**config.mk**
```make
export PLATFORM = asap7
export DESIGN_NAME = cpu_datapath
export DESIGN_NICKNAME = d
export VERILOG_FILES = /design/src/rtl/cpu_datapath.sv
export SDC_FILE = /design/constraint.sdc
export NUM_CORES = 1
export LEC_CHECK = 0
export BUFFER_PORTS_ARGS = -buffer_cell BUFx2_ASAP7_75t_R
export CAP_MARGIN = 10
export CORE_UTILIZATION = 40
export CORNER = WC
export CTS_BUF_LIST = BUFx4_ASAP7_75t_R BUFx8_ASAP7_75t_R
export DETAILED_ROUTE_END_ITERATION = 12
export MAX_ROUTING_LAYER = M5
export PLACE_DENSITY = 0.66
export SYNTH_ARGS = -nofsm -noshare
export SYNTH_HDL_FRONTEND = slang
export SYNTH_SLANG_ARGS = --single-unit
```
**constraint.sdc**
```tcl
# times in ps, capacitances in fF
create_clock -name clk -period 1110 [get_ports clk]
set_input_delay 111 -clock clk [delete_from_list [all_inputs] [get_ports clk]]
set_output_delay 111 -clock clk [all_outputs]
set_load 1 [all_outputs]
```
**src/rtl/cpu_datapath.sv**
```systemverilog
`default_nettype none
// ============================================================================
//  Module   : cpu_datapath
//  Purpose  : Execution datapath driven by the control FSM's per-state
//             enables. Holds the program counter, the instruction register,
//             a unified data memory, two operand registers around one
//             add/subtract unit, and an output register. The IR opcode field
//             is returned to the FSM on `operacion`.
//  Revision : 1.0 - initial release
// ----------------------------------------------------------------------------
//  Ports
//    clk        in   1    rising-edge clock
//    rst        in   1    synchronous active-high reset
//    instr      in   IW   instruction word from ROM at address pc
//    enmem      in   1    memory access enable
//    wrmem      in   1    memory write strobe (effective with enmem)
//    enir       in   1    load instruction register
//    enrop1     in   1    load operand register 1 from memory
//    enrop2     in   1    load result register 2 (ALU) and flags
//    enrio      in   1    load output register from memory
//    enpc       in   1    increment program counter
//    seloper    in   1    0 = add, 1 = subtract
//    selmux     in   3    memory address / write-data select
//    ld_en      in   1    boot/test memory write enable
//    ld_addr    in   AW   boot/test write address
//    ld_data    in   DW   boot/test write data
//    pc         out  PW   instruction ROM address
//    operacion  out  2    IR opcode field
//    salida     out  DW   output register
//    carry      out  1    carry (add) / borrow (subtract)
//    zero       out  1    last ALU result was zero
// ============================================================================
module cpu_datapath #(
   parameter  int DW = 8,
   parameter  int AW = 4,
   parameter  int PW = 4,
   localparam int IW = 2 + 3*AW
) (
   input  logic          clk,
   input  logic          rst,
   input  logic [IW-1:0] instr,
   input  logic          enmem,
   input  logic          wrmem,
   input  logic          enir,
   input  logic          enrop1,
   input  logic          enrop2,
   input  logic          enrio,
   input  logic          enpc,
   input  logic          seloper,
   input  logic [2:0]    selmux,
   input  logic          ld_en,
   input  logic [AW-1:0] ld_addr,
   input  logic [DW-1:0] ld_data,
   output logic [PW-1:0] pc,
   output logic [1:0]    operacion,
   output logic [DW-1:0] salida,
   output logic          carry,
   output logic          zero
);

   // ------------------------------------------------------------------------
   // State
   // ------------------------------------------------------------------------
   logic [PW-1:0] pc_q,     pc_d;
   logic [IW-1:0] ir_q,     ir_d;
   logic [DW-1:0] rop1_q,   rop1_d;
   logic [DW-1:0] rop2_q,   rop2_d;
   logic [DW-1:0] salida_q, salida_d;
   logic          carry_q,  carry_d;
   logic          zero_q,   zero_d;

   logic [DW-1:0] mem_q [2**AW];

   // ------------------------------------------------------------------------
   // Instruction field decode
   // ------------------------------------------------------------------------
   logic [AW-1:0] w_fld_a;
   logic [AW-1:0] w_fld_b;
   logic [AW-1:0] w_fld_c;

   assign w_fld_a = ir_q[3*AW-1 -: AW];
   assign w_fld_b = ir_q[2*AW-1 -: AW];
   assign w_fld_c = ir_q[AW-1:0];

   // ------------------------------------------------------------------------
   // Memory address / write-data mux. Unused select codes fall back to the
   // A field for reads and never write.
   // ------------------------------------------------------------------------
   logic [AW-1:0] w_addr;
   logic [DW-1:0] w_wdata;
   logic [DW-1:0] w_rdata;
   logic          w_sel_valid;
   logic          w_dp_we;

   always_comb begin
      w_addr      = w_fld_a;
      w_sel_valid = 1'b0;
      case (selmux)
         3'd1: begin w_addr = w_fld_a; w_sel_valid = 1'b1; end
         3'd2: begin w_addr = w_fld_b; w_sel_valid = 1'b1; end
         3'd3: begin w_addr = w_fld_c; w_sel_valid = 1'b1; end
         default: begin w_addr = w_fld_a; w_sel_valid = 1'b0; end
      endcase
   end

   // The result register feeds the C write; moves write operand 1 back out.
   assign w_wdata = (selmux == 3'd3) ? rop2_q : rop1_q;
   assign w_rdata = mem_q[w_addr];
   assign w_dp_we = enmem & wrmem & w_sel_valid;

   // ------------------------------------------------------------------------
   // Add/subtract unit. Operands are zero-extended by one bit so the top bit
   // of the sum is the carry-out, and the top bit of the difference is set
   // exactly when rop1 < rdata (the borrow).
   // ------------------------------------------------------------------------
   logic [DW:0] w_alu;

   always_comb begin
      if (seloper) begin
         w_alu = {1'b0, rop1_q} - {1'b0, w_rdata};
      end else begin
         w_alu = {1'b0, rop1_q} + {1'b0, w_rdata};
      end
   end

   // ------------------------------------------------------------------------
   // Next-state logic. Every enable is independent and reads pre-edge
   // values, so enrop1 together with enrop2 still uses the old rop1.
   // ------------------------------------------------------------------------
   always_comb begin
      pc_d     = pc_q;
      ir_d     = ir_q;
      rop1_d   = rop1_q;
      rop2_d   = rop2_q;
      salida_d = salida_q;
      carry_d  = carry_q;
      zero_d   = zero_q;

      if (enpc)   pc_d     = pc_q + PW'(1);
      if (enir)   ir_d     = instr;
      if (enrop1) rop1_d   = w_rdata;
      if (enrio)  salida_d = w_rdata;
      if (enrop2) begin
         rop2_d  = w_alu[DW-1:0];
         carry_d = w_alu[DW];
         zero_d  = (w_alu[DW-1:0] == '0);
      end
   end

   always_ff @(posedge clk) begin
      if (rst) begin
         pc_q     <= '0;
         ir_q     <= '0;
         rop1_q   <= '0;
         rop2_q   <= '0;
         salida_q <= '0;
         carry_q  <= 1'b0;
         zero_q   <= 1'b0;
      end else begin
         pc_q     <= pc_d;
         ir_q     <= ir_d;
         rop1_q   <= rop1_d;
         rop2_q   <= rop2_d;
         salida_q <= salida_d;
         carry_q  <= carry_d;
         zero_q   <= zero_d;
      end
   end

   // ------------------------------------------------------------------------
   // Data memory: contents survive reset, but no write of any kind lands
   // during a reset cycle. The load port overrides a datapath write.
   // ------------------------------------------------------------------------
   always_ff @(posedge clk) begin
      if (!rst) begin
         if (ld_en) begin
            mem_q[ld_addr] <= ld_data;
         end else if (w_dp_we) begin
            mem_q[w_addr] <= w_wdata;
         end
      end
   end

   // ------------------------------------------------------------------------
   // Outputs
   // ------------------------------------------------------------------------
   assign pc        = pc_q;
   assign operacion = ir_q[IW-1 -: 2];
   assign salida    = salida_q;
   assign carry     = carry_q;
   assign zero      = zero_q;

endmodule
`default_nettype wire

```
# Yosys cells after proc, flatten, opt, wreduce, memory -nomap -nowiden
# Memory sizes are Yosys's and may differ from the RTL's.
# Index checks and enable logic that the tools add are counted.
[word_totals] regBits=44 romBits=0 latch_bits=0 in_bits=40 word_cells=33 output_inout_bits=16 ramBits=128 mem_count=1
[mem_list] name="mem_q" words=16 width=8 read_ports=1 rd_ports_with_merged_regs=0 wr=1 line_no="72" rtl="logic [DW-1:0] mem_q [2**AW];"
[op_classes] n_mul=0 n_lt_le_gt_ge=0 n_reduce_logical=3 addsub=3 mux=14 n_div=0 n_shift=0 bitwise=2 n_eq_ne=3
[ops] op="$mux 8" count=2
[ops] op="$add 8x8->9" count=1
[ops] op="$mux 1" count=9
[ops] op="$mux 9" count=1
[ops] op="$sub 8x8->9" count=1
[ops] op="$logic_not 8->1" count=1
[ops] op="$pmux 4 s2" count=1
[ops] op="$reduce_or 8->1" count=1
[ops] op="$eq 3x2->1 const B" count=2
[ops] op="$add 4x1->4 const B" count=1
[ops] op="$mux 4" count=1
[ops] op="$eq 3x1->1 const B" count=1
[ops] op="$reduce_or 3->1" count=1
[ops] op="$and 1x1->1" count=2

# Depth between registers and ports, before layout
# Gate-level depths: netlist (run 1).
[logic_depth] word_depth=10 mapped_depth=18 depth_no_buf=15

# Worst setup path before layout (run 1)
# No wires, ideal clock.
[synth_path] path_kind="input -> register" start="input port selmux[2]" end="register zero_q (netlist: zero)" path_slack_ps=211.4 cell_stages=18 t_required_ps=1082.7 setup_time_ps=27.3 path_buffers=3 arrival_time_ps=871.3 cell_sequence="INVx2 NAND2x1 BUFx3 OA21x2 BUFx3 AO211x2 OA211x2 OAI22x1 XNOR2x2 FAx1 INVx1 FAx1 MAJx2 MAJx2 XNOR2x2 AND5x1 AO32x1 BUFx3"
[synth_between] elab_chain_cells=6 word_cells_on_any_way=8 classes_between="2 x add/sub; 2 x eq/ne; 2 x mux; 1 x reduce/logical; 1 x memory"
[synth_lines] element="start, declared" line_no="50" rtl="input logic [2:0] selmux,"
[synth_lines] element="$eq 3x2->1" line_no="98" rtl="case (selmux)"
[synth_lines] element="$pmux 4 s2 (*)" line_no="98"
[synth_lines] element="$mem_v2 16x8 (*)"
[synth_lines] element="$add 8x8->9 or $sub 8x8->9 (tied branches)" line_no="122, 120"
[synth_lines] element="$mux 9 (*)" line_no="119" rtl="if (seloper) begin"
[synth_lines] element="$logic_not 8->1 (*)" line_no="146" rtl="zero_d = (w_alu[DW-1:0] == '0);"
[synth_lines] element="end signal, assigned" line_no="166" rtl="zero_q <= zero_d;"
[synth_lines] element="end, declared" line_no="70" rtl="logic zero_q, zero_d;"
# Every way passes the cells marked *; elsewhere a longest branch is shown, timed or not.
# A chain may end at the register's enable or synchronous reset.

# Worst setup path in the final report (run 1)
[layout_path] start="register ir_q[8]" end="register zero_q (netlist: zero)"
[layout_between] elab_chain_cells=5 word_cells_on_any_way=6 classes_between="2 x add/sub; 2 x mux; 1 x reduce/logical; 1 x memory"
[layout_lines] element="start, declared" line_no="65" rtl="logic [IW-1:0] ir_q, ir_d;"
[layout_lines] element="start signal, assigned" line_no="161" rtl="ir_q <= ir_d;"
[layout_lines] element="$pmux 4 s2 (*)" line_no="98"
[layout_lines] element="$mem_v2 16x8 (*)"
[layout_lines] element="$add 8x8->9 or $sub 8x8->9 (tied branches)" line_no="122, 120"
[layout_lines] element="$mux 9 (*)" line_no="119"
[layout_lines] element="$logic_not 8->1 (*)" line_no="146"
# Marked as above.

==> results of run 1 <==
## path summary, 6_finish.rpt
| kind | endpoint | slack [ps] | cells past startpoint |
|---|---|---|---|
| worst max register to register | zero | 178 | 15 |
| worst min register to register | mem_q[8][5] | 76 | 1 |
| worst max-delay path | zero | 178 | 15 |
| worst min-delay path | rop2_q[3] | 15 | 2 |
## flip-flops by register name, indices dropped and copies added, names as in the netlist
register	cells
rop2_q	8
ir_q	14
carry	1
rop1_q	8
pc	4
mem_q	128
zero	1
salida	8
## cells in the mapped netlist (5+ instances only)
cell and instances:
AND2x2 155, AND3x1 44, AO21x1 61, AO32x1 5, AOI211x1 10, AOI21x1 141
BUFx2 94, BUFx3 5, DFFHQNx1 172, INVx1 48, MAJx2 6, NAND2x1 68
NOR2x1 16, OA211x2 77, OA21x2 24, OA33x2 5, OR2x2 15, OR3x1 22
XNOR2x2 17
## report_power, final
| group | switching (uW) | total, uW | internal (uW) |
|---|---|---|---|
| clock | 58.1 | 105 | 46.7 |
| sequential | 20.7 | 213 | 192 |
| combinational | 56.0 | 125 | 67.9 |
| total | 135 | 443 | 306 |
## per-layer routing
layer / vias up / part of all wire [%] / wire length [um] / track usage (%)
M4: 49 / 8.1 / 235 / 2.11
M7: - / 0 / 0 / -
M1: 3510 / - / - / -
M2: 4967 / 43 / 1260 / 21.7
M5: 0 / 1.2 / 34 / 1.19
M3: 438 / 47 / 1380 / 16.8
M6: 0 / 0 / 0 / -
## layout make-up
class	count	area share, %
clock buffer	18	2.13
multi-input combinational	709	52.8
tap	134	2.77
clock inverter	13	1.54
timing repair buffer	68	3.66
inverter	49	1.54
sequential	172	35.6
## critical path: cells and delay by family, from the launching register on
kind	cells	cell delay, ps
XOR/XNOR	2	112
AND/OR/NAND/NOR	1	57
buffers and inverters	2	108
flip-flops	1	95
AO/OA/AOI/OAI	6	319
adder cells (fa/ha/maj)	4	210
## logic make-up (layout without fill, tap and decap cells)
| kind of cell | Yosys count | after routing | share of synthesized area (%) |
|---|---|---|---|
| flip-flops | 172 | 172 | 37.3 |
| AO/OA/AOI/OAI | 350 | 350 | 30.3 |
| buffers and inverters | 152 | 148 | 7.44 |
| XOR/XNOR | 21 | 21 | 2.51 |
| AND/OR/NAND/NOR | 330 | 330 | 21.6 |
| adder cells (fa/ha/maj) | 8 | 8 | 0.889 |
## metrics by stage
step	setup slack, ps	cells	hold WS (ps)
CTS	186	1163	12.5
floorplan	211	1033	72.9
global placement	109	1132	76.0
detailed placement	102	1132	77.1
global route	144	1163	11.1
finish	178	1163	15.4
## placed cells by master (no fill, tap or decap), types with 4 or more instances in the layout
master / count
OA22x2: 4
AOI211x1: 10
OA21x2: 24
INVx4: 5
AO211x2: 4
OR4x1: 4
OAI21x1: 4
AND5x1: 4
AO21x1: 61
AND2x2: 155
BUFx8: 16
OR3x1: 22
AO32x1: 5
XNOR2x2: 17
AND3x1: 44
NAND2x1: 68
OR2x2: 15
OA33x2: 5
AOI21x1: 141
MAJx2: 6
BUFx2: 64
DFFHQNx1: 172
INVx1: 47
OA211x2: 77
NOR2x1: 16
==> impl_metrics.env, run 1 <==
export IMPL_ctsHoldBuffers=0
export IMPL_initialDrtViolationCount=232
export IMPL_post_route_period_util_pct=84.0
export IMPL_root_buffer="BUFx4"
export IMPL_start_util_pct=40.6
export IMPL_place_gp_congestion=0.628
export IMPL_ys_ff_latch=172
export IMPL_die_w_um=20.3
export IMPL_syn_num_nets=1075
export IMPL_powerDensity_nw_per_um2=3140
export IMPL_critPathKind="register to register"
export IMPL_skew_ps=9.98
export IMPL_n_fill_cell=1619
export IMPL_htree_levels=4
export IMPL_clkLatencyLatePin_ps=121
export IMPL_ant_nets=0
export IMPL_timing_rr_start="ir_q[8]"
export IMPL_grt_total_usage_pct=11.2
export IMPL_ys_types=41
export IMPL_grt_pass1_wl_mm=4.46
export IMPL_stdcell_area_um2=141
export IMPL_irDropWorstVdd_mv=1.02
export IMPL_period_needed_ps=932
export IMPL_fin_util_pct=42.6
export IMPL_drv_cap=0
export IMPL_synth_main_ff_cell="DFFHQNx1"
export IMPL_fin_nets=1059
export IMPL_yosys_area_top_type_share_pct=37.3
export IMPL_required_ps=1206
export IMPL_ys_seq_area_share_pct=37.3
export IMPL_dp_hpwl_mm=2.08
export IMPL_hold_viol_final=0
export IMPL_syn2layout_area_growth_pct=4.77
export IMPL_startpoint_type="register"
export IMPL_path_cells="AO21x1, BUFx2, OA211x2, AO21x1, AO221x1, OAI22x1, XNOR2x2, FAx1, INVx1, FAx1, MAJx2, MAJx2, XNOR2x2, AND5x1, AO32x1"
export IMPL_cts_tree="built"
export IMPL_vias=8964
export IMPL_cts_reportedPaths_clkPinSlew_ps=32
export IMPL_rsz0062_at_grt="no"
export IMPL_grt_ovfl_total=0
export IMPL_layout_drive_gt1_share_pct=40.4
export IMPL_cts_resized=0
export IMPL_hold_start="rst"
export IMPL_yosys_top_cells_area="DFFHQNx1 37%, AOI21x1 12%, AND2x2 10%, OA211x2 6.7%, BUFx2 5.1%"
export IMPL_antennaDiodeCount=0
export IMPL_rows=67
export IMPL_max_slew_margin_pct=36.9
export IMPL_syn_area_um2=135
export IMPL_drv_slew=0
export IMPL_viasPerCell=7.71
export IMPL_cts_path_max_buffers=2
export IMPL_io_pins=56
export IMPL_timing_hold_worst_class="primary input to register"
export IMPL_p_leak_uw=1.63
export IMPL_core_area_um2=331
export IMPL_tns_ps=0
export IMPL_dieHeight_um=20.3
export IMPL_placed_area_um2=136
export IMPL_max_stage_delay_ps=99
export IMPL_die_area_um2=414
export IMPL_drc=0
export IMPL_async_flop_share_pct=0
export IMPL_cts_made_buffers=17
export IMPL_cts_post_setup_buffers_inserted=0
export IMPL_status="complete, no violations"
export IMPL_crit_path_top_delay_cell="AO21x1"
export IMPL_end_kind="register"
export IMPL_grt_pass1_vias=7956
export IMPL_timing_fmax_mhz=1070
export IMPL_wl_per_cell_um=2.50
export IMPL_setup_violations=0
export IMPL_multi_input_area_um2=74.3
export IMPL_yosysWarningCount=1
export IMPL_io_buffers=55
export IMPL_wirelength_mm=2.91
export IMPL_synth_top_cell_by_area="DFFHQNx1"
export IMPL_seqCellArea_um2=50.2
export IMPL_critPathMaxFanout=21
export IMPL_startpoint="ir_q[8]"
export IMPL_critical_path_arrival_ps=1028
export IMPL_worst_pin_slew_ps=202
export IMPL_total_power_uw=443
export IMPL_cts_sinks=172
export IMPL_firstDrtPassIters=4
export IMPL_grt_max_degree=45
export IMPL_netlist_instances=1033
export IMPL_avgSynthCellArea_um2=0.130
(Power assumes the default switching activity.)
==> run 2: changes to the inputs <==
--- a/config.mk
+++ b/config.mk
@@ -12,7 +12,7 @@
 export CTS_BUF_LIST = BUFx4_ASAP7_75t_R BUFx8_ASAP7_75t_R
 export DETAILED_ROUTE_END_ITERATION = 12
 export MAX_ROUTING_LAYER = M5
-export PLACE_DENSITY = 0.66
+export PLACE_DENSITY = 0.68
 export SYNTH_ARGS = -nofsm -noshare
 export SYNTH_HDL_FRONTEND = slang
 export SYNTH_SLANG_ARGS = --single-unit
==> constraint.sdc (replaced) <==
# times in ps, capacitances in fF
create_clock -name clk -period 830 [get_ports clk]
set_input_delay 83 -clock clk [delete_from_list [all_inputs] [get_ports clk]]
set_output_delay 83 -clock clk [all_outputs]
set_load 1 [all_outputs]
==> run 2 against run 1 <==
  * The flow now finishes with violations (setup timing)
  * Global-route usage fell by 0.28 points
  * Clock skew fell by 0.060 ps
  * Hold slack got worse by 6.4 ps
  * Worst setup slack got worse by 190 ps
  * Via count rose by 3.5%
  * Count of clock-buffer cells in the layout rose by 2
  * Critical path depth rose by 1
  * Critical endpoint unchanged
  * Combinational power rose by 47%
==> impl_metrics.env, run 2 (synthesis gave the netlist of run 1 again) <==
export IMPL_status="finished with violations"
export IMPL_failed_checks="setup timing"
export IMPL_ant_nets=0
export IMPL_rows=67
export IMPL_setup_violations=2
export IMPL_largest_reg_flops=128
export IMPL_place_gp_congestion=0.621
export IMPL_fin_nets=1142
export IMPL_rsz0062_at_grt="yes"
export IMPL_drv_slew=0
export IMPL_grt_ovfl_total=0
export IMPL_vias=9281
export IMPL_critPathKind="register to register"
export IMPL_worst_pin_slew_ps=196
export IMPL_viasPerCell=7.44
export IMPL_die_w_um=20.3
export IMPL_dieHeight_um=20.3
export IMPL_dp_hpwl_mm=2.11
export IMPL_drc=0
export IMPL_max_slew_margin_pct=38.8
export IMPL_syn2layout_area_growth_pct=10.3
export IMPL_wl_per_cell_um=2.30
export IMPL_cts_made_buffers=17
export IMPL_firstDrtPassIters=4
export IMPL_htree_levels=4
export IMPL_wirelength_mm=2.87
export IMPL_hold_viol_final=0
export IMPL_critical_path_arrival_ps=940
export IMPL_powerDensity_nw_per_um2=4150
export IMPL_grt_pass1_vias=8352
export IMPL_skew_ps=9.92
export IMPL_layout_drive_gt1_share_pct=45.1
export IMPL_period_needed_ps=845
export IMPL_cts_tree="built"
export IMPL_cts_path_max_buffers=2
export IMPL_cts_sinks=172
export IMPL_post_route_period_util_pct=102
export IMPL_drv_cap=0
export IMPL_core_area_um2=331
export IMPL_grt_pass1_wl_mm=4.42
export IMPL_critPathMaxFanout=6
export IMPL_grt_max_degree=44
export IMPL_end_kind="register"
export IMPL_antennaDiodeCount=0
export IMPL_total_power_uw=616
export IMPL_required_ps=926
export IMPL_start_util_pct=40.6
export IMPL_timing_hold_worst_class="primary input to register"
export IMPL_final_common_cell="DFFHQNx1"
export IMPL_cts_reportedPaths_clkPinSlew_ps=33
export IMPL_mostFrequentLayoutCells="172 x DFFHQNx1, 154 x AND2x2, 141 x AOI21x1"
export IMPL_die_area_um2=414
export IMPL_place_worst_setup_slack_ps=-35.2
export IMPL_grt_total_usage_pct=10.9
export IMPL_reg_top3="mem_q: 128 flops, ir_q: 14 flops"
export IMPL_setup_slack_ps=-14.6
export IMPL_io_buffers=55
export IMPL_clkLatencyLatePin_ps=120
export IMPL_n_fill_cell=1675
export IMPL_top_register="mem_q"
export IMPL_timing_fmax_mhz=1180
export IMPL_irDropWorstVdd_mv=1.38
export IMPL_io_pins=56
export IMPL_root_buffer="BUFx4"
export IMPL_startpoint_type="register"
export IMPL_initialDrtViolationCount=189
export IMPL_p_leak_uw=1.76
==> run 2: changes by cell type in the layout (fill, tap and decap cells not counted), sizes merged <==
cell | before | now
BUF | 86 | 171
INV | 58 | 57
==> run 2: routing by layer <==
metal  wire [um]  vias to the layer above  track usage, %
M7             0                        -               -
M6             0                        0               -
M5            37                        0            1.34
M4           215                       47            1.81
M3          1380                      436            16.8
M2          1230                     5121            20.7
M1             -                     3677               -
==> run 2: final cells by class <==
cell class                      count  area, um2  area share (%)
Clock buffer                       20       3.35            2.26
Clock inverter                     12       2.13            1.43
Inverter                           49       2.19            1.47
Multi-Input combinational cell    709       74.4            50.2
Sequential cell                   172       50.2            33.8
Tap cell                          134       3.91            2.63
Timing Repair Buffer              151       12.2            8.24
==> run 2: through the flow <==
stage	std cells	util, %	instance area, um2	TNS (ps)	hold slack [ps]
3_3_place_gp	1209	42.9	142	-84.0	75.4
3_5_place_dp	1209	42.9	142	-108	75.4
6_report	1247	44.8	148	-15.1	8.92
4_1_cts	1242	44.6	148	-5.21	7.06
2_1_floorplan	1033	-	135	-14.5	72.9
5_1_grt	1247	44.8	148	-101	1.34
==> run 2: worst paths after layout <==
check | slack [ps] | start | depth (start not counted) | endpoint
setup / recovery | -15 | ir_q[0] | 16 | zero
setup reg to reg | -15 | ir_q[0] | 16 | zero
hold reg to reg | 76 | mem_q[14][6] | 1 | mem_q[14][6]
hold / removal | 9 | instr[12] | 2 | ir_q[12]
==> run 2: power breakdown <==
part	switching [uW]	internal [uW]
Clock	79.0	68.7
Sequential	27.2	256
Combinational	78.4	104
==> run 2: what timing repair did <==
item | CTS | global route
hold endpoints to repair | 1 | 0
setup buffers | 0 | 3
endpoints found under the setup margin | 1 | 6
resized for setup | 0 | 6
gates cloned | 0 | 2
pin swaps | 3 | 5
hold buffers | 1 | 0
==> run 2: critical path, cell delays in order, from the launching register on <==
cell,delay (ps)
DFFHQNx1,87
AND2x2,41
AO21x2,52
BUFx6f,36
OA211x2,50
AO211x2,36
OA211x2,55
OAI22x1,37
XNOR2x2,68
FAx1,40
INVx1,32
FAx1,57
MAJx2,61
MAJx2,36
XNOR2x2,36
AND5x1,56
AO32x1,37
